===== config.mk =====
export PLATFORM = asap7
export DESIGN_NAME = bf_execute
export DESIGN_NICKNAME = d
export VERILOG_FILES = /design/src/rtl/bf8b_pkg.sv /design/src/rtl/bracket_scanner.sv /design/src/rtl/bf_execute.sv
export SDC_FILE = /design/constraint.sdc
export NUM_CORES = 1
export LEC_CHECK = 0
export BUFFER_PORTS_ARGS = -buffer_cell BUFx2_ASAP7_75t_R
export CORE_UTILIZATION = 50
export CORNER = BC
export CTS_CLUSTER_DIAMETER = 40
export DETAILED_ROUTE_END_ITERATION = 6
export PLACE_DENSITY = 0.72
export SLEW_MARGIN = 20
export SYNTH_ARGS = -nofsm -noshare
export SYNTH_HDL_FRONTEND = slang
export SYNTH_SLANG_ARGS = --single-unit

===== constraint.sdc =====
# times in ps, capacitances in fF
create_clock -name clk -period 890 [get_ports clk]
set_input_delay 89 -clock clk [delete_from_list [all_inputs] [get_ports clk]]
set_output_delay 89 -clock clk [all_outputs]
set_load 10 [all_outputs]

===== src/rtl/bf8b_pkg.sv =====
// Shared definitions for the bf8b core: opcode bytes, execute-stage state
// encoding and the data-memory read latency.
package bf8b_pkg;

  localparam logic [7:0] OP_INC   = 8'h2B;
  localparam logic [7:0] OP_DEC   = 8'h2D;
  localparam logic [7:0] OP_LEFT  = 8'h3C;
  localparam logic [7:0] OP_RIGHT = 8'h3E;
  localparam logic [7:0] OP_OUT   = 8'h2E;
  localparam logic [7:0] OP_IN    = 8'h2C;
  localparam logic [7:0] OP_LOOP  = 8'h5B;
  localparam logic [7:0] OP_END   = 8'h5D;

  localparam int MEM_LATENCY = 2;

  typedef enum logic [3:0] {
    ST_IDLE,
    ST_DECODE,
    ST_RD_WAIT,
    ST_RD_SAMPLE,
    ST_WRITE,
    ST_OUT_HS,
    ST_IN_HS,
    ST_SCAN_ADDR,
    ST_SCAN_WAIT,
    ST_SCAN_CHECK,
    ST_DONE
  } exec_state_t;

endpackage


===== src/rtl/bracket_scanner.sv =====
// Walks program memory from a bracket looking for its partner; the execute
// FSM paces it with step (advance address) and check (consume sampled byte).
module bracket_scanner #(
  parameter int SCAN_LIMIT = 255
) (
  input  logic       clk,
  input  logic       rst_n,
  input  logic       i_start,
  input  logic       i_fwd,
  input  logic [7:0] i_start_addr,
  input  logic       i_step,
  input  logic       i_check,
  input  logic [7:0] i_prog_data,
  output logic [7:0] o_prog_addr,
  output logic       o_done,
  output logic       o_matched,
  output logic [7:0] o_match_addr
);
  import bf8b_pkg::*;

  logic [7:0] r_addr;
  logic [8:0] r_depth;
  logic [8:0] r_steps;
  logic       r_fwd;
  logic       w_same;
  logic       w_opp;
  logic [8:0] w_depth_next;

  assign w_same = (i_prog_data == (r_fwd ? OP_LOOP : OP_END));
  assign w_opp  = (i_prog_data == (r_fwd ? OP_END : OP_LOOP));

  always_comb begin
    w_depth_next = r_depth;
    if (w_same)
      w_depth_next = r_depth + 9'd1;
    else if (w_opp)
      w_depth_next = r_depth - 9'd1;
  end

  // Results are combinational so the FSM can leave SCAN_CHECK on the same edge.
  assign o_matched    = i_check && (w_depth_next == 9'd0);
  assign o_done       = o_matched || (i_check && ((r_steps + 9'd1) == 9'(SCAN_LIMIT)));
  assign o_match_addr = r_addr;
  assign o_prog_addr  = r_addr;

  always_ff @(posedge clk or negedge rst_n) begin
    if (!rst_n) begin
      r_addr  <= 8'd0;
      r_depth <= 9'd0;
      r_steps <= 9'd0;
      r_fwd   <= 1'b0;
    end else if (i_start) begin
      r_addr  <= i_start_addr;
      r_depth <= 9'd1;
      r_steps <= 9'd0;
      r_fwd   <= i_fwd;
    end else if (i_step) begin
      r_addr <= r_fwd ? r_addr + 8'd1 : r_addr - 8'd1;
    end else if (i_check) begin
      r_depth <= w_depth_next;
      r_steps <= r_steps + 9'd1;
    end
  end

endmodule


===== src/rtl/bf_execute.sv =====
// Execute stage of the bf8b core: runs one Brainfuck instruction per en
// handshake, with all outputs driven from registers.
module bf_execute #(
  parameter int SCAN_LIMIT = 255
) (
  input  logic       clk,
  input  logic       rst_n,
  input  logic       en,
  input  logic [7:0] inst_in,
  input  logic [7:0] pc_in,
  output logic [7:0] pc_next,
  output logic       ready,
  output logic       err,
  output logic [7:0] dp,
  output logic [7:0] mem_addr,
  input  logic [7:0] mem_rdata,
  output logic [7:0] mem_wdata,
  output logic       mem_we,
  output logic [7:0] prog_addr,
  input  logic [7:0] prog_data,
  output logic [7:0] out_data,
  output logic       out_valid,
  input  logic       out_ready,
  input  logic [7:0] in_data,
  input  logic       in_valid,
  output logic       in_ready
);
  import bf8b_pkg::*;

  localparam logic [1:0] RD_WAIT_LAST = 2'(MEM_LATENCY - 2);

  exec_state_t r_state, w_state;
  logic       r_en_d;
  logic [7:0] r_inst, w_inst;
  logic [7:0] r_pc, w_pc;
  logic [7:0] r_dp, w_dp;
  logic [7:0] r_pc_next, w_pc_next;
  logic [7:0] r_mem_addr, w_mem_addr;
  logic [7:0] r_mem_wdata, w_mem_wdata;
  logic       r_mem_we, w_mem_we;
  logic [7:0] r_out_data, w_out_data;
  logic       r_out_valid, w_out_valid;
  logic       r_in_ready, w_in_ready;
  logic       r_ready, w_ready;
  logic       r_err, w_err;
  logic [7:0] r_cell, w_cell;
  logic [1:0] r_wait, w_wait;
  logic       w_scan_start, w_scan_step, w_scan_check;
  logic       w_scan_done, w_scan_matched;
  logic [7:0] w_match_addr;

  bracket_scanner #(.SCAN_LIMIT(SCAN_LIMIT)) u_scanner (
    .clk          (clk),
    .rst_n        (rst_n),
    .i_start      (w_scan_start),
    .i_fwd        (r_inst == OP_LOOP),
    .i_start_addr (r_pc),
    .i_step       (w_scan_step),
    .i_check      (w_scan_check),
    .i_prog_data  (prog_data),
    .o_prog_addr  (prog_addr),
    .o_done       (w_scan_done),
    .o_matched    (w_scan_matched),
    .o_match_addr (w_match_addr)
  );

  always_ff @(posedge clk or negedge rst_n) begin
    if (!rst_n) begin
      r_state     <= ST_IDLE;
      r_en_d      <= 1'b0;
      r_inst      <= 8'd0;
      r_pc        <= 8'd0;
      r_dp        <= 8'd0;
      r_pc_next   <= 8'd0;
      r_mem_addr  <= 8'd0;
      r_mem_wdata <= 8'd0;
      r_mem_we    <= 1'b0;
      r_out_data  <= 8'd0;
      r_out_valid <= 1'b0;
      r_in_ready  <= 1'b0;
      r_ready     <= 1'b0;
      r_err       <= 1'b0;
      r_cell      <= 8'd0;
      r_wait      <= 2'd0;
    end else begin
      r_state     <= w_state;
      r_en_d      <= en;
      r_inst      <= w_inst;
      r_pc        <= w_pc;
      r_dp        <= w_dp;
      r_pc_next   <= w_pc_next;
      r_mem_addr  <= w_mem_addr;
      r_mem_wdata <= w_mem_wdata;
      r_mem_we    <= w_mem_we;
      r_out_data  <= w_out_data;
      r_out_valid <= w_out_valid;
      r_in_ready  <= w_in_ready;
      r_ready     <= w_ready;
      r_err       <= w_err;
      r_cell      <= w_cell;
      r_wait      <= w_wait;
    end
  end

  // Dropping en in any busy state abandons the instruction; pulses and
  // handshake requests are simply not re-asserted.
  always_comb begin
    w_state      = r_state;
    w_inst       = r_inst;
    w_pc         = r_pc;
    w_dp         = r_dp;
    w_pc_next    = r_pc_next;
    w_mem_addr   = r_mem_addr;
    w_mem_wdata  = r_mem_wdata;
    w_mem_we     = 1'b0;
    w_out_data   = r_out_data;
    w_out_valid  = r_out_valid;
    w_in_ready   = r_in_ready;
    w_ready      = 1'b0;
    w_err        = r_err;
    w_cell       = r_cell;
    w_wait       = r_wait;
    w_scan_start = 1'b0;
    w_scan_step  = 1'b0;
    w_scan_check = 1'b0;
    if (r_state != ST_IDLE && !en) begin
      w_state     = ST_IDLE;
      w_out_valid = 1'b0;
      w_in_ready  = 1'b0;
    end else begin
      case (r_state)
        ST_IDLE: begin
          if (en && !r_en_d) begin
            w_state = ST_DECODE;
            w_inst  = inst_in;
            w_pc    = pc_in;
          end
        end
        ST_DECODE: begin
          w_pc_next = r_pc + 8'd1;
          case (r_inst)
            OP_RIGHT: begin
              w_dp    = r_dp + 8'd1;
              w_state = ST_DONE;
            end
            OP_LEFT: begin
              w_dp    = r_dp - 8'd1;
              w_state = ST_DONE;
            end
            OP_INC, OP_DEC, OP_OUT, OP_IN, OP_LOOP, OP_END: begin
              w_mem_addr = r_dp;
              w_wait     = 2'd0;
              w_state    = ST_RD_WAIT;
            end
            default: w_state = ST_DONE;
          endcase
        end
        ST_RD_WAIT: begin
          if (r_wait == RD_WAIT_LAST)
            w_state = ST_RD_SAMPLE;
          else
            w_wait = r_wait + 2'd1;
        end
        ST_RD_SAMPLE: begin
          w_cell = mem_rdata;
          case (r_inst)
            OP_INC, OP_DEC: w_state = ST_WRITE;
            OP_OUT: begin
              w_out_data  = mem_rdata;
              w_out_valid = 1'b1;
              w_state     = ST_OUT_HS;
            end
            OP_IN: begin
              w_in_ready = 1'b1;
              w_state    = ST_IN_HS;
            end
            OP_LOOP, OP_END: begin
              if ((r_inst == OP_LOOP) == (mem_rdata == 8'd0)) begin
                w_scan_start = 1'b1;
                w_state      = ST_SCAN_ADDR;
              end else begin
                w_state = ST_DONE;
              end
            end
            default: w_state = ST_DONE;
          endcase
        end
        ST_WRITE: begin
          w_mem_we    = 1'b1;
          w_mem_wdata = (r_inst == OP_INC) ? r_cell + 8'd1 : r_cell - 8'd1;
          w_state     = ST_DONE;
        end
        ST_OUT_HS: begin
          if (out_ready) begin
            w_out_valid = 1'b0;
            w_state     = ST_DONE;
          end
        end
        ST_IN_HS: begin
          if (in_valid) begin
            w_in_ready  = 1'b0;
            w_mem_we    = 1'b1;
            w_mem_wdata = in_data;
            w_state     = ST_DONE;
          end
        end
        ST_SCAN_ADDR: begin
          w_scan_step = 1'b1;
          w_state     = ST_SCAN_WAIT;
        end
        ST_SCAN_WAIT: w_state = ST_SCAN_CHECK;
        ST_SCAN_CHECK: begin
          w_scan_check = 1'b1;
          if (w_scan_done) begin
            if (w_scan_matched)
              w_pc_next = w_match_addr + 8'd1;
            else
              w_err = 1'b1;
            w_state = ST_DONE;
          end else begin
            w_state = ST_SCAN_ADDR;
          end
        end
        ST_DONE: w_ready = 1'b1;
        default: w_state = ST_IDLE;
      endcase
    end
  end

  assign pc_next   = r_pc_next;
  assign ready     = r_ready;
  assign err       = r_err;
  assign dp        = r_dp;
  assign mem_addr  = r_mem_addr;
  assign mem_wdata = r_mem_wdata;
  assign mem_we    = r_mem_we;
  assign out_data  = r_out_data;
  assign out_valid = r_out_valid;
  assign in_ready  = r_in_ready;

endmodule

===== asap7_excerpts/config.mk =====
# Excerpt of asap7/config.mk
# The design's config.mk overrides what is set with ?=.
export DONT_USE_CELLS          = *x1p*_ASAP7* *xp*_ASAP7*
export DONT_USE_CELLS          += SDF* ICG*
export PLACE_DENSITY ?= 0.60
export MIN_ROUTING_LAYER       ?= M2
export MIN_CLK_ROUTING_LAYER   ?= M4
export MAX_ROUTING_LAYER       ?= M7

===== asap7_excerpts/tech.lef =====
# Excerpt of asap7/lef/asap7_tech_1x_201209.lef
LAYER M1
  TYPE ROUTING ;
  DIRECTION VERTICAL ;
  PITCH 0.036 ;
  WIDTH 0.018 ;
END M1
LAYER M2
  TYPE ROUTING ;
  DIRECTION HORIZONTAL ;
  WIDTH 0.018 ;
  PITCH 0.045 0.036 ;
END M2
LAYER M3
  TYPE ROUTING ;
  DIRECTION VERTICAL ;
  PITCH 0.036 ;
  WIDTH 0.018 ;
END M3
LAYER M4
  TYPE ROUTING ;
  DIRECTION HORIZONTAL ;
  PITCH 0.048 ;
  WIDTH 0.024 ;
END M4
LAYER M5
  TYPE ROUTING ;
  DIRECTION VERTICAL ;
  PITCH 0.048 ;
  WIDTH 0.024 ;
END M5
LAYER M6
  TYPE ROUTING ;
  DIRECTION HORIZONTAL ;
  PITCH 0.064 ;
  WIDTH 0.032 ;
END M6
LAYER M7
  TYPE ROUTING ;
  DIRECTION VERTICAL ;
  PITCH 0.064 ;
  WIDTH 0.032 ;
  TYPE ROUTING ;
  DIRECTION VERTICAL ;
END M7
# Excerpt of asap7/lef/asap7sc7p5t_28_R_1x_220121a.lef
SITE asap7sc7p5t
  CLASS CORE ;
  SIZE 0.054 BY 0.270 ;
END asap7sc7p5t

===== asap7_excerpts/setRC.tcl =====
# Excerpt of asap7/setRC.tcl
# kohm/um and fF/um, for estimates until the routed wires are extracted.
set_layer_rc -layer M2 -resistance 4.62311E-02 -capacitance 1.84542E-01
set_layer_rc -layer M3 -resistance 3.63251E-02 -capacitance 1.53955E-01
set_layer_rc -layer M4 -resistance 2.03083E-02 -capacitance 1.89434E-01
set_layer_rc -layer M5 -resistance 1.93005E-02 -capacitance 1.71593E-01
set_layer_rc -layer M6 -resistance 1.18619E-02 -capacitance 1.76146E-01
set_layer_rc -layer M7 -resistance 1.25311E-02 -capacitance 1.47030E-01
set_wire_rc -signal -resistance 3.23151E-02 -capacitance 1.73323E-01
set_wire_rc -clock -resistance 5.13971E-02 -capacitance 1.44549E-01

===== asap7_excerpts/cells.lib =====
/* Excerpt of the cell library that the flow read, with its values unchanged. It holds, for a
   selection of cell families, the type with the most instances after synthesis of the first run.
   Some cells of the worst setup path after layout of the first run are included. Delay tables are
   given for some arcs of that path, cut to the rows and columns near its slews and loads. Of an
   arc's conditions, only those that set its delay on the path are kept. Units and nominal
   conditions, the same in each file, are given once. Other cells, attributes and tables are
   omitted. */
/* asap7/lib/NLDM/asap7sc7p5t_AO_RVT_FF_nldm_211120.lib.gz */
library (asap7sc7p5t_AO_RVT_FF_nldm_211120) {
  delay_model : table_lookup;
  capacitive_load_unit (1,ff);
  leakage_power_unit : "1pW";
  time_unit : "1ps";
  voltage_unit : "1V";
  nom_temperature : 0;
  nom_voltage : 0.77;
  operating_conditions (PVT_0P77V_0C) {
    process : 1;
    temperature : 0;
    voltage : 0.77;
  }
  lu_table_template (delay_template_7x7_x1) {
    variable_1 : input_net_transition;
    variable_2 : total_output_net_capacitance;
  }
  cell (AO21x1_ASAP7_75t_R) {
    area : 0.08748;
    leakage_power () {
      value : 82.0151;
    }
    pin (Y) {
      direction : output;
      function : "(A1 * A2) + (B)";
      timing () {
        related_pin : "A2";
        timing_sense : positive_unate;
        timing_type : combinational;
        cell_rise (delay_template_7x7_x1) {
          index_1 ("10, 20");
          index_2 ("0.72, 1.44, 2.88");
          values ( \
            "13.773, 16.0403, 20.1113", \
            "15.9433, 18.2661, 22.3658" \
          );
        }
      }
    }
    pin (A1) {
      direction : input;
      capacitance : 0.620008;
    }
    pin (A2) {
      direction : input;
      capacitance : 0.634173;
    }
    pin (B) {
      direction : input;
      capacitance : 0.634463;
    }
  }
}
/* asap7/lib/NLDM/asap7sc7p5t_INVBUF_RVT_FF_nldm_220122.lib.gz */
library (asap7sc7p5t_INVBUF_RVT_FF_nldm_211120) {
  lu_table_template (delay_template_7x7_x1) {
    variable_1 : input_net_transition;
    variable_2 : total_output_net_capacitance;
  }
  cell (INVx1_ASAP7_75t_R) {
    area : 0.04374;
    leakage_power () {
      value : 32.6162;
    }
    pin (Y) {
      direction : output;
      function : "!A";
    }
    pin (A) {
      direction : input;
      capacitance : 0.683716;
    }
  }
  cell (INVx2_ASAP7_75t_R) {
    area : 0.05832;
    pin (Y) {
      direction : output;
      function : "!A";
      timing () {
        related_pin : "A";
        timing_sense : negative_unate;
        timing_type : combinational;
        cell_fall (delay_template_7x7_x1) {
          index_1 ("10, 20, 40");
          index_2 ("2.88, 5.76, 11.52, 23.04");
          values ( \
            "7.70026, 11.1566, 17.8942, 31.1912", \
            "9.84565, 14.151, 21.0103, 34.3626", \
            "12.6278, 18.3764, 26.9845, 40.8532" \
          );
        }
      }
    }
    pin (A) {
      direction : input;
      capacitance : 1.32045;
    }
  }
}
/* asap7/lib/NLDM/asap7sc7p5t_OA_RVT_FF_nldm_211120.lib.gz */
library (asap7sc7p5t_OA_RVT_FF_nldm_211120) {
  lu_table_template (delay_template_7x7_x1) {
    variable_1 : input_net_transition;
    variable_2 : total_output_net_capacitance;
  }
  cell (OA21x2_ASAP7_75t_R) {
    area : 0.10206;
    pin (Y) {
      direction : output;
      function : "(A1 * B) + (A2 * B)";
      timing () {
        related_pin : "B";
        timing_sense : positive_unate;
        timing_type : combinational;
        when : "(A1 * !A2)";
        cell_rise (delay_template_7x7_x1) {
          index_1 ("5, 10, 20");
          index_2 ("1.44, 2.88");
          values ( \
            "16.2206, 18.7715", \
            "17.1387, 19.688", \
            "18.9316, 21.4773" \
          );
        }
      }
    }
    pin (A1) {
      direction : input;
      capacitance : 0.618357;
    }
    pin (A2) {
      direction : input;
      capacitance : 0.64849;
    }
    pin (B) {
      direction : input;
      capacitance : 0.636321;
    }
  }
}
/* asap7/lib/NLDM/asap7sc7p5t_SIMPLE_RVT_FF_nldm_211120.lib.gz */
library (asap7sc7p5t_SIMPLE_RVT_FF_nldm_250407) {
  lu_table_template (delay_template_7x7) {
    variable_1 : input_net_transition;
    variable_2 : total_output_net_capacitance;
  }
  cell (AND2x2_ASAP7_75t_R) {
    area : 0.08748;
    pin (Y) {
      direction : output;
      function : "(A * B)";
      timing () {
        related_pin : "A";
        timing_sense : positive_unate;
        timing_type : combinational;
        cell_rise (delay_template_7x7) {
          index_1 ("20, 40");
          index_2 ("5.76, 11.52");
          values ( \
            "24.2429, 32.1739", \
            "26.8813, 34.9042" \
          );
        }
      }
    }
    pin (A) {
      direction : input;
      capacitance : 0.565527;
    }
    pin (B) {
      direction : input;
      capacitance : 0.577011;
    }
  }
  cell (NOR2x1_ASAP7_75t_R) {
    area : 0.08748;
    cell_leakage_power : 45.8729;
    leakage_power () {
      value : 45.8729;
    }
    pin (Y) {
      direction : output;
      function : "(!A * !B)";
    }
    pin (A) {
      direction : input;
      capacitance : 1.08944;
    }
    pin (B) {
      direction : input;
      capacitance : 1.10419;
    }
  }
  cell (XNOR2x2_ASAP7_75t_R) {
    area : 0.16038;
    pin (Y) {
      direction : output;
      function : "(A * B) + (!A * !B)";
      timing () {
        related_pin : "A";
        timing_sense : negative_unate;
        timing_type : combinational;
        when : "!B";
        cell_fall (delay_template_7x7) {
          index_1 ("5, 10, 20");
          index_2 ("1.44, 2.88");
          values ( \
            "24.3923, 26.9705", \
            "25.8455, 28.4222", \
            "28.2334, 30.7988" \
          );
        }
      }
    }
    pin (A) {
      direction : input;
      capacitance : 1.08224;
    }
    pin (B) {
      direction : input;
      capacitance : 1.01434;
    }
  }
}
/* asap7/lib/NLDM/asap7sc7p5t_SEQ_RVT_FF_nldm_220123.lib */
library (asap7sc7p5t_SEQ_RVT_FF_nldm_220123) {
  lu_table_template (delay_template_7x7) {
    variable_1 : input_net_transition;
    variable_2 : total_output_net_capacitance;
  }
  cell (DFFASRHQNx1_ASAP7_75t_R) {
    area : 0.37908;
    leakage_power () {
      value : 190.671;
    }
    pin (QN) {
      direction : output;
      function : "IQN";
      timing () {
        related_pin : "CLK";
        timing_sense : non_unate;
        timing_type : rising_edge;
        cell_fall (delay_template_7x7) {
          index_1 ("20, 40, 80");
          index_2 ("5.76, 11.52");
          values ( \
            "60.73, 76.2625", \
            "64.8754, 80.4174", \
            "70.3828, 85.9414" \
          );
        }
      }
    }
    pin (CLK) {
      direction : input;
      capacitance : 0.503152;
    }
    pin (D) {
      direction : input;
      capacitance : 0.623429;
    }
    pin (RESETN) {
      direction : input;
      capacitance : 0.802909;
    }
    pin (SETN) {
      direction : input;
      capacitance : 1.16446;
    }
    ff (IQN,IQNN) {
      clear : "!SETN";
      clocked_on : "CLK";
      next_state : "!D";
      preset : "!RESETN";
    }
  }
}

# == Use of the excerpt's cells after synthesis of the first run ==
# synth_cell_usage
lib_cell,count,total_area_um2
DFFASRHQNx1,103,39.045
INVx1,96,4.199
AO21x1,85,7.436
NOR2x1,63,5.511
XNOR2x2,36,5.774
OA21x2,31,3.164
AND2x2,26,2.274
INVx2,4,0.233
types not in the excerpt (30),304,31.187
total,748,98.823

# == Slew, load and delay along the final worst setup path of the first run ==
# With extracted wires. A load is pins plus wire; the timer also models wire resistance, so a delay can differ from the table's value at that load.
# layout_path_start
path_kind,register to register
launch_clk_at_ps,48.8
# layout_arcs
lib_cell,arc,edges,input_wire_delay_ps,input_transition_ps,fanout,load_fF,arc_delay_ps,t_out_ps
DFFASRHQNx1,CLK to QN,rise to fall,0.0,20.0,9,7.71,65.7,114.5
NOR2x1,B to Y,fall to rise,0.6,51.9,3,2.49,21.0,136.1
AND3x1,C to Y,rise to rise,0.1,27.8,3,2.46,25.4,161.6
AND2x2,A to Y,rise to rise,0.1,20.1,7,5.94,24.2,185.9
INVx2,A to Y,rise to fall,0.6,22.4,7,8.69,18.0,204.6
FAx1,CI to CON,fall to rise,0.2,26.5,5,3.56,35.0,239.8
INVx1,A to Y,rise to fall,0.3,56.5,1,1.78,15.9,256.0
FAx1,CI to CON,fall to rise,0.1,20.9,5,4.03,35.7,291.9
OR4x1,D to Y,rise to rise,0.2,61.6,1,1.06,21.8,313.8
AO21x1,A2 to Y,rise to rise,0.2,10.0,1,0.71,13.7,327.8
OA21x2,B to Y,rise to rise,0.1,8.1,1,1.18,16.3,344.1
XNOR2x2,A to Y,rise to fall,0.1,8.1,1,0.68,23.9,368.1
OA211x2,A2 to Y,fall to fall,0.1,6.6,1,0.70,21.2,389.4
AO21x1,B to Y,fall to fall,0.1,9.6,1,0.76,16.1,405.6
# layout_path_end
arrival_ps,405.6
t_required_ps,935.9
slack_ps,530.3

==> results of run 1 <==
worst max path at each step:
stage          startpoint            to  cells after the start
6_report        r_inst[1]  mem_wdata[7]                     13
5_1_grt         r_inst[1]  mem_wdata[7]                     13
4_1_cts         r_inst[1]  mem_wdata[7]                     13
3_5_place_dp    r_inst[1]  mem_wdata[7]                     13
3_3_place_gp    r_inst[1]  mem_wdata[7]                     13
2_1_floorplan   r_inst[1]  mem_wdata[7]                     14
power by group through the flow:
stage	clock (mW)	sequential, mW	combinational, mW
4_1_cts	0.0921	0.312	0.416
2_1_floorplan	0	0.279	0.402
5_1_grt	0.0968	0.318	0.432
3_5_place_dp	0	0.317	0.415
3_3_place_gp	0	0.316	0.413
6_report	0.0904	0.312	0.415
worst max-delay path, cell delays in order, from the launching register on:
cell	delay, ps
DFFASRHQNx1	66
NOR2x1	21
AND3x1	25
AND2x2	24
INVx2	18
FAx1	35
INVx1	16
FAx1	36
OR4x1	22
AO21x1	14
OA21x2	16
XNOR2x2	24
OA211x2	21
AO21x1	16
through the flow:
step                instances  power [mW]  hold WS (ps)
floorplan                 850       0.682          35.8
global placement         1009       0.729          39.2
detailed placement       1009       0.732          39.9
CTS                      1023       0.820          40.2
global route             1023       0.847          41.5
finish                   1023       0.818          40.2
routing by layer:
metal,GRT usage (%),part of all wire [%],vias up
M1,-,-,2758
M2,22.5,40,3959
M3,17.9,48,426
M4,2.21,9.0,61
M5,2.69,3.2,0
M6,0,0,0
M7,0,0,-
state kept, by name, indices dropped and copies added (netlist names):
signal                  cells
mem_addr                    8
pc_next                     8
dp                          8
err                         1
u_scanner.r_depth           9
mem_we                      1
out_data                    8
r_cell                      8
u_scanner.r_fwd             1
in_ready                    1
u_scanner.r_steps           9
r_en_d                      1
r_wait                      2
u_scanner.o_match_addr      8
r_state                     4
r_pc                        8
mem_wdata                   8
out_valid                   1
ready                       1
r_inst                      8
layout make-up:
type	instances	area, um2	share of cell area [%]
Multi-Input combinational cell	503	52.0	46.6
Sequential cell	103	39.0	35.0
Timing Repair Buffer	98	7.16	6.42
Tie cell	103	4.51	4.04
Inverter	100	4.43	3.97
Tap cell	102	2.97	2.67
Clock buffer	11	1.17	1.05
Clock inverter	3	0.248	0.222
kinds of logic after synthesis:
logic type / count (synthesis)
XOR/XNOR: 41
other: 1
AO/OA/AOI/OAI: 195
flip-flops: 103
buffers and inverters: 141
adder cells (fa/ha/maj): 4
AND/OR/NAND/NOR: 263
cell usage in the layout (no fill, tap or decap), types with 13 or more instances in the layout:
master,instances
DFFASRHQNx1,103
TIEHIx1,103
BUFx2,98
INVx1,96
AO21x1,85
NOR2x1,63
AND3x1,46
OR3x1,41
XNOR2x2,36
OA21x2,31
NAND2x1,29
AND2x2,26
OAI21x1,20
OR4x1,17
AOI21x1,17
OA211x2,16
AND4x1,14
OR2x2,13
==> results.md, run 1 <==
- Status: completed
- Finished Cell Area: about 110 um2
- Number of synthesized register bits: about 100
- Largest family of logic cells by synthesized area: simple AND/OR/NAND/NOR gates
- Crit Path Class: reg2reg
- Clock share of power: 11.0%
- Syn Area/Cell: between 0.1 and 0.15 um2
- Die area: 258 um2
- Top cells by count, synth: 103 x DFFASRHQNx1, 96 x INVx1, 85 x AO21x1, 63 x NOR2x1, 46 x AND3x1
- CTS resizes: 0
- Total negative slack: 0 ps
- Sequential power share: between 30% and 40%
- RR Startpoint: r_inst[1]
- Crit. End Element: register
- Hpwl dp: roughly 1400 um
- Skew-Pair Late Insertion Delay: between 50 and 60 ps
- XOR/XNOR share of the synthesized area: under 10%
- Yosys cell types: 38
- ANT nets after route: 0
- Initial Util: 51.3%
- Yosys warns: 1
- Synth async-reset ratio: 100%
- CTS HTree Levels: 3
- Hold buffers post-CTS: 0
- Hold Vio Cnt, Final: 0
- CP startpoint kind: register
- First-pass GRT wire length: approximately 3200 um
- Compound-Gate Fraction of Synth Area: 21.0%
- M2 wire length: between 700 and 800 um
- Core Area: 193 um2
- Pre-antenna DRT Iters: 4
- Number of global-route vias before repair: between 6000 and 7000
- Clock buffer depth: 2
- Final cycle utilization of the critical path: between 40% and 50%
- Largest net degree at the start of global routing: between 60 and 70
- Switching Share: roughly 44%
- Post-placement setup slack: 536 ps
- Routed M4 length: around 180 um
- Pins Over Slew Limit: 0
- Vias: between 7000 and 8000
- Port buffer count: 97
- Filler instances: 1133
- Fraction of layout cells with a size suffix above 1: 27.0%
- WL final: around 2000 um
- Fin worst setup slack: around 530 ps
- DR iter-0 viols: ~230
- Final #Nets: just under 1000
- Combinational share of power: 50.8%
- Antenna Cells: 0
- Die X: ~16 um
- Leakage power figure: between 60 and 70 nW
- Worst-Margin Slew: around 200 ps
- Sw power: approximately 360 uW
- Post-synth top area share: about two fifths
- Die Y: 16.1 um
- Placed instance area: approximately 110 um2
- # DRC: 0
- TritonCTS clock tree: done
- Slew HR: approximately 36%
- Register area share after synthesis: a little under 40%
- Clock root buffer: BUFx4
- TritonCTS Buffers: 9
- Post-layout util: roughly 58%
- Crit path time final: about 360 ps
- Simple-gate share of the synthesized area: approximately 24%
- Worst VDD drop: approximately 1800 uV
- Prevailing post-synth register cell: DFFASRHQNx1
- CP Data Required Time: about 940 ps
- Hold Crit Start: mem_wdata[2]
- Path depth of the worst reg2reg path: 13
- Crit path DAT: between 400 and 500 ps
- Cell type with the largest total area after synthesis: DFFASRHQNx1
- Worst Clk Skew: roughly 4.0 ps
- Cell area after synthesis: 98.8 um2
- Max Cap Violations: 0
- GR Overflow Total: 0
- Clock sinks: 103
- Hold WC Path Type: reg2reg
- Layout area overhead: 12.9%
- Worst-path maximum fanout: 9
- M3 WL: 934 um
- Clock slew at reported path FFs: approximately 23 ps
- Postcts setup bufs: 0
- F_max: 2780 MHz
- Adder and majority cell fraction of the synthesized area: less than 1%
- Top post-synthesis cells by area: DFFASRHQNx1 40%, AO21x1 7.5%, XNOR2x2 5.8%
- GR Util All Layers: 9.22%
- Boundary pin count: 98
- Worst reg2reg endpoint: mem_wdata[7]
- Wire per inst: ~1.9 um
- Internal: around 450 uW
- Via density: 7.04
- Instance count of the mapped netlist: around 750
- Most numerous cell in the Yosys netlist: DFFASRHQNx1
- Min-Delay Path Depth: 1
- Gpl congestion: ~0.57
- Hold worst-path end: mem_wdata[2]
- Pwr per Cell Area: between 7000 and 8000 nW/um2
- RSZ-0062 raised after global routing: false
- Row count: slightly above 50
- Register-to-register setup slack: between 500 and 600 ps
- Final setup fails: 0
(Power assumes the default switching activity.)
==> inputs of run 2 (changes only) <==
- ABC_AREA: unset -> 1
- clock period: 890 -> 370 ps (I/O delays scaled with it)
==> run 2 against run 1 <==
Compared with the run above:
- combinational power rose to 2.7 times the previous value
- register-to-register slack worse by 470 ps
- area after synthesis up 1.9%
- design area up 5.2%
- via count down 1.4%
- clock power rose to 2.8 times the previous value
- flip-flop and latch count unchanged
- critical path type unchanged
- critical endpoint is now pc_next[7]
- largest cell class unchanged
==> results.md, run 2 <==
- Status: completed
- Most numerous cell in the Yosys netlist: INVx1
- Placed instance area: 114 um2
- M3 WL: slightly above 900 um
- Hpwl dp: around 1400 um
- GR Overflow Total: 0
- Skew-Pair Late Insertion Delay: ~51 ps
- Port buffer count: 97
- Clock buffer depth: 2
- Pins Over Slew Limit: 0
- Cell area after synthesis: a little over 100 um2
- Worst stage delay on the critical path: 63 ps
- CP Data Required Time: 414 ps
- Pre-antenna DRT Iters: 4
- Leakage power figure: ~64 nW
- Syn Area/Cell: around 0.13 um2
- Antenna Cells: 0
- Die area: about 260 um2
- Die X: between 15 and 20 um
- Highest metal used: M5
- # DRC: 0
- Most frequent cells in the layout: 145 x INVx1, 116 x BUFx2, 103 x DFFASRHQNx1, 103 x TIEHIx1, 76 x AO21x1
- Die Y: between 15 and 20 um
- Final hold slack: approximately 8.5 ps
- Crit path DAT: ~350 ps
- Via density: between 6 and 7
- Finished Cell Area: between 100 and 150 um2
- Wire per inst: about 1.7 um
- Top post-synthesis cells by area: DFFASRHQNx1 39%, AO21x1 6.6%, INVx1 6.3%
- Fin worst setup slack: 59.6 ps
- Worst-Margin Slew: approximately 140 ps
- Routed M4 length: around 140 um
- Instance count of the mapped netlist: between 700 and 800
- Register area share after synthesis: between 30% and 40%
- Number of synthesized register bits: 103
- TritonCTS Buffers: 9
- Hold WC Path Type: in2reg
- Worst-path cell chain: XOR2x2, NOR2x2, NAND2x2, NAND2x1, NOR2x1, OA21x2, NOR2x1, NAND2x1, NOR2x2, NAND2x2, NAND2x2, NAND2x1, OAI21x1
- Clock sinks: approximately 100
- Register area: approximately 39 um2
- Worst Clk Skew: 4.21 ps
- CTS HTree Levels: 3
- Max Cap Violations: 0
- Boundary pin count: between 90 and 100
- Postcts setup bufs: 0
- DR iter-0 viols: around 190
- CP bufs+invs: 0
- ANT nets after route: 0
- Crit Path Class: reg2reg
- Crit. End Element: register
- Worst-path maximum fanout: 16
- Row count: 52
- Yosys warns: 1
- Top Registers: u_scanner.r_depth (9), u_scanner.r_steps (9)
- Layout area overhead: 16.6%
- Post-synth top area share: approximately 39%
- Initial Util: 50.7%
- Vias: approximately 7100
- Prevailing post-synth register cell: DFFASRHQNx1
- Final cycle utilization of the critical path: approximately 84%
- GR Util All Layers: about 8.9%
- Pwr per Cell Area: 17100 nW/um2
- Total power: ~2 mW
- Filler instances: 1140
- Crit path time final: 310 ps
- Core Area: roughly 200 um2
- RSZ-0062 raised after global routing: false
- CP top delay family: simple AND/OR/NAND/NOR gates
- Area of the multi-input gates: 53.5 um2
- Gpl congestion: approximately 0.57
- First-pass GRT wire length: around 3100 um
- Fraction of layout cells with a size suffix above 1: between 20% and 30%
- Number of global-route vias before repair: 6653
- WL final: ~1900 um
- Clock slew at reported path FFs: 23 ps
- Final setup fails: 0
- Worst VDD drop: between 5000 and 6000 uV
- CP startpoint kind: register
- Final #Nets: roughly 1000
- Slew HR: 57.4%
- Largest net degree at the start of global routing: 66
- Hold Vio Cnt, Final: 0
- M2 wire length: between 700 and 800 um
- Yosys cell types: 41
- Post-placement setup slack: approximately 63 ps
- Most common cell after layout, fill and taps aside: INVx1
- Synth async-reset ratio: 100%
- Top cells by count, synth: 145 x INVx1, 103 x DFFASRHQNx1, 76 x AO21x1, 67 x NAND2x1, 55 x NOR2x1
- Critical path's slowest cell: DFFASRHQNx1
- Clock root buffer: BUFx4
- F_max: ~3200 MHz
- Total negative slack: 0 ps
- TritonCTS clock tree: done
- Cell type with the largest total area after synthesis: DFFASRHQNx1
## run 2: metrics by stage
stage	cells	utilization [%]
3_5_place_dp	1058	57.5
4_1_cts	1092	59.1
5_1_grt	1092	59.1
6_report	1092	59.1
2_1_floorplan	869	-
3_3_place_gp	1058	57.5
## run 2: timing repair
item,4_1_cts,5_1_grt
endpoints found under the setup margin,0,0
hold buffers,19,0
hold endpoints to repair,19,0
gates resized for setup,0,0
## run 2: logic make-up (layout without fill, tap and decap cells)
family	Yosys count	in the layout	synth area share, %
adder cells (fa/ha/maj)	4	4	0.811
AND/OR/NAND/NOR	248	248	23.6
XOR/XNOR	42	42	6.73
other	1	103	0.0434
AO/OA/AOI/OAI	205	205	22.0
buffers and inverters	164	283	8.05
flip-flops	103	103	38.8
## run 2: final cells by class
type / instances / area share [%]
multi-input combinational: 499 / 45.6
sequential: 103 / 33.3
timing repair buffer: 123 / 7.78
inverter: 145 / 5.40
tie: 103 / 3.84
tap: 104 / 2.58
clock buffer: 12 / 1.33
clock inverter: 3 / 0.236
## run 2: layer usage
metal / global-route usage, % / vias to the layer above
M7: 0 / -
M6: 0 / 0
M5: 1.71 / 0
M4: 2.60 / 57
M3: 17.9 / 319
M2: 21.1 / 3927
M1: - / 2801
## run 2: tightest hold or removal path: cells and delay by family
family | cells | cell delay [ps]
AND/OR/NAND/NOR | 1 | 11
AO/OA/AOI/OAI | 1 | 12
buffers and inverters | 1 | 12
## run 2: path summary, 6_finish.rpt
| path | endpoint | slack [ps] | cells past startpoint | from |
|---|---|---|---|---|
| worst max-delay path | pc_next[7] | 60 | 13 | u_scanner.r_fwd |
| worst min register to register | pc_next[4] | 38 | 1 | pc_next[4] |
| worst min-delay path | r_cell[5] | 8 | 3 | mem_rdata[5] |
| min in group asynchronous | pc_next[7] | 9 | 1 | rst_n |
| max in group asynchronous | r_cell[4] | 257 | 2 | rst_n |
| worst max register to register | pc_next[7] | 60 | 13 | u_scanner.r_fwd |
## run 2: power breakdown
| part | internal, mW | switching, mW | total, mW | leakage [nW] |
|---|---|---|---|---|
| combinational | 0.469 | 0.647 | 1.12 | 51.1 |
| sequential | 0.525 | 0.115 | 0.640 | 11.6 |
| clock | 0.113 | 0.143 | 0.256 | 1.51 |
| total | 1.11 | 0.905 | 2.01 | 64.2 |
==> inputs of run 3 (changes only) <==
- clock period: 370 -> 310 ps (I/O delays scaled with it)
==> run 3 against run 2 <==
Compared with the run above:
- hold slack got worse by 6.0 ps
- design area increased by 1.5%
- die area unchanged
- non-clock buffer count increased by 18
- power rose by 19%
- count of clock-buffer cells in the layout is 2 lower
- global-route usage increased by 0.097 points
- setup slack worse by 41 ps
- core utilization is 0.91 points higher
- clock power up 14%
- final cell count up 1.7%
- critical path type unchanged
- largest cell class unchanged
- largest power group unchanged
==> results.md, run 3 (synthesized netlist as in run 2, its figures left out) <==
- Status: completed
- CP startpoint kind: register
- Highest metal used: M5
- Die X: 16.2 um
- Worst-path maximum fanout: 8
- Area of the multi-input gates: between 50 and 60 um2
- WL final: between 1500 and 2000 um
- CP bufs+invs: 1
- Sequential power share: between 30% and 40%
- Crit path DAT: between 300 and 400 ps
- Routed M4 length: 143 um
- Crit Path Class: reg2reg
- Die area: 262 um2
- Cell mode on critical path: NAND2x1
- Critical path's slowest cell: DFFASRHQNx1
- Worst stage delay on the critical path: about 63 ps
- Clock sinks: ~100
- Hold WC Path Type: in2reg
- First-pass GRT wire length: 3110 um
- Register area: about 39 um2
- Fraction of layout cells with a size suffix above 1: about 29%
- Crit. End Element: register
- Worst-Margin Slew: 153 ps
- Clock slew at reported path FFs: roughly 25 ps
- Die Y: about 16 um
- TritonCTS clock tree: done
- DR iter-0 viols: around 170
- Gpl congestion: 0.556
- CTS resizes: 0
- Worst-path cell chain: XOR2x2, NAND2x1, NOR2x1, NAND2x1, NOR2x1, OA21x2, NOR2x1, NAND2x1, NOR2x2, NAND2x2, NAND2x2, BUFx6f, NAND2x1, OAI21x1
- Hold Vio Cnt, Final: 0
- Pre-antenna DRT Iters: 3
- Worst Clk Skew: approximately 5.2 ps
- Crit path time final: 292 ps
- Row count: between 50 and 60
- CP top delay family: simple AND/OR/NAND/NOR gates
- Skew-Pair Late Insertion Delay: between 50 and 60 ps
- GR Overflow Total: 0
- Port buffer count: 97
- Leakage power figure: 66.2 nW
- Boundary pin count: about 100
- Switching Share: 45.6%
- Most common cell after layout, fill and taps aside: INVx1
- Vias: around 7100
- Worst VDD drop: between 5000 and 6000 uV
- Pins Over Slew Limit: 0
- Final #Nets: between 1000 and 1500
- CTS HTree Levels: 3
- Sw power: ~1.1 mW
- GR Util All Layers: between 8 and 9%
- Max Cap Violations: 0
- Post-layout util: about three fifths
- Initial Util: ~51%
- M3 WL: between 900 and 1000 um
- Final setup fails: 0
- Hpwl dp: about 1500 um
- Largest net degree at the start of global routing: 47
- Slew HR: 52.2%
- Final cycle utilization of the critical path: between 90% and 100%
- F_max: roughly 3400 MHz
- Core Area: slightly below 200 um2
- Most frequent cells in the layout: 145 x INVx1, 121 x BUFx2, 103 x DFFASRHQNx1, 103 x TIEHIx1, 76 x AO21x1
- Layout area overhead: 18.4%
- Clock buffer depth: 2
- Via density: 6.39
- Wire per inst: roughly 1.7 um
- Number of global-route vias before repair: ~6800
- Total negative slack: 0 ps
- ANT nets after route: 0
- Combinational share of power: around 56%
- Clock root buffer: BUFx4
- TritonCTS Buffers: 9
- Pwr per Cell Area: approximately 20000 nW/um2
- CP Data Required Time: between 300 and 400 ps
- Top Registers: u_scanner.r_depth (9), u_scanner.r_steps (9)
- M2 wire length: 737 um
- Clock share of power: between 10 and 15%
- Antenna Cells: 0
- # DRC: 0
- Internal: around 1.3 mW
- Filler instances: between 1000 and 1500
- RSZ-0062 raised after global routing: false
- Final hold slack: between 2 and 2.5 ps
-- run 3: final cells by class --
cell class                      count  area share, %
Clock buffer                       10          0.966
Clock inverter                      6          0.685
Inverter                          145           5.32
Multi-Input combinational cell    499           44.9
Sequential cell                   103           32.8
Tap cell                          104           2.54
Tie cell                          103           3.78
Timing Repair Buffer              141           9.07
-- run 3: metal layers --
metal	track usage, %	vias up
M1	-	2840
M2	20.8	3902
M3	18.3	300
M4	2.58	60
M5	2.06	0
M6	0	0
M7	0	-
-- run 3: metrics by stage --
step	total power, mW	area (um2)	setup slack [ps]	instances
floorplan	1.93	105	14.1	869
global placement	2.10	115	10.2	1063
detailed placement	2.11	115	7.57	1063
CTS	2.40	118	3.30	1098
global route	2.49	119	6.32	1111
finish	2.40	119	18.4	1111
-- run 3: worst reg2reg max path: cells and delay by family, from the launching register on --
family	cells	stage delay, ps
AO/OA/AOI/OAI	2	26
flip-flops	1	63
buffers and inverters	1	20
XOR/XNOR	1	34
AND/OR/NAND/NOR	10	137
-- run 3: what timing repair did --
action,CTS,global route
endpoints found under the setup margin,0,8
hold endpoints to repair,19,6
hold buffers,19,5
setup buffers,0,8
-- run 3: path summary, 6_finish.rpt --
path	start	to	slack (ps)	depth (start not counted)
worst max register to register	u_scanner.r_fwd	pc_next[7]	18	14
worst min-delay path	inst_in[5]	r_inst[5]	2	3
worst max-delay path	u_scanner.r_fwd	pc_next[7]	18	14
worst min register to register	pc_next[5]	pc_next[5]	38	1
max in group asynchronous	rst_n	r_cell[0]	218	2
min in group asynchronous	rst_n	r_pc[6]	9	1
-- run 3: power groups by stage --
stage	clock, mW	combinational [mW]	sequential, mW
after floorplan	0	1.17	0.756
after global placement	0	1.32	0.775
after detailed placement	0	1.33	0.777
after CTS	0.295	1.34	0.764
after global routing	0.308	1.40	0.775
final	0.291	1.34	0.763
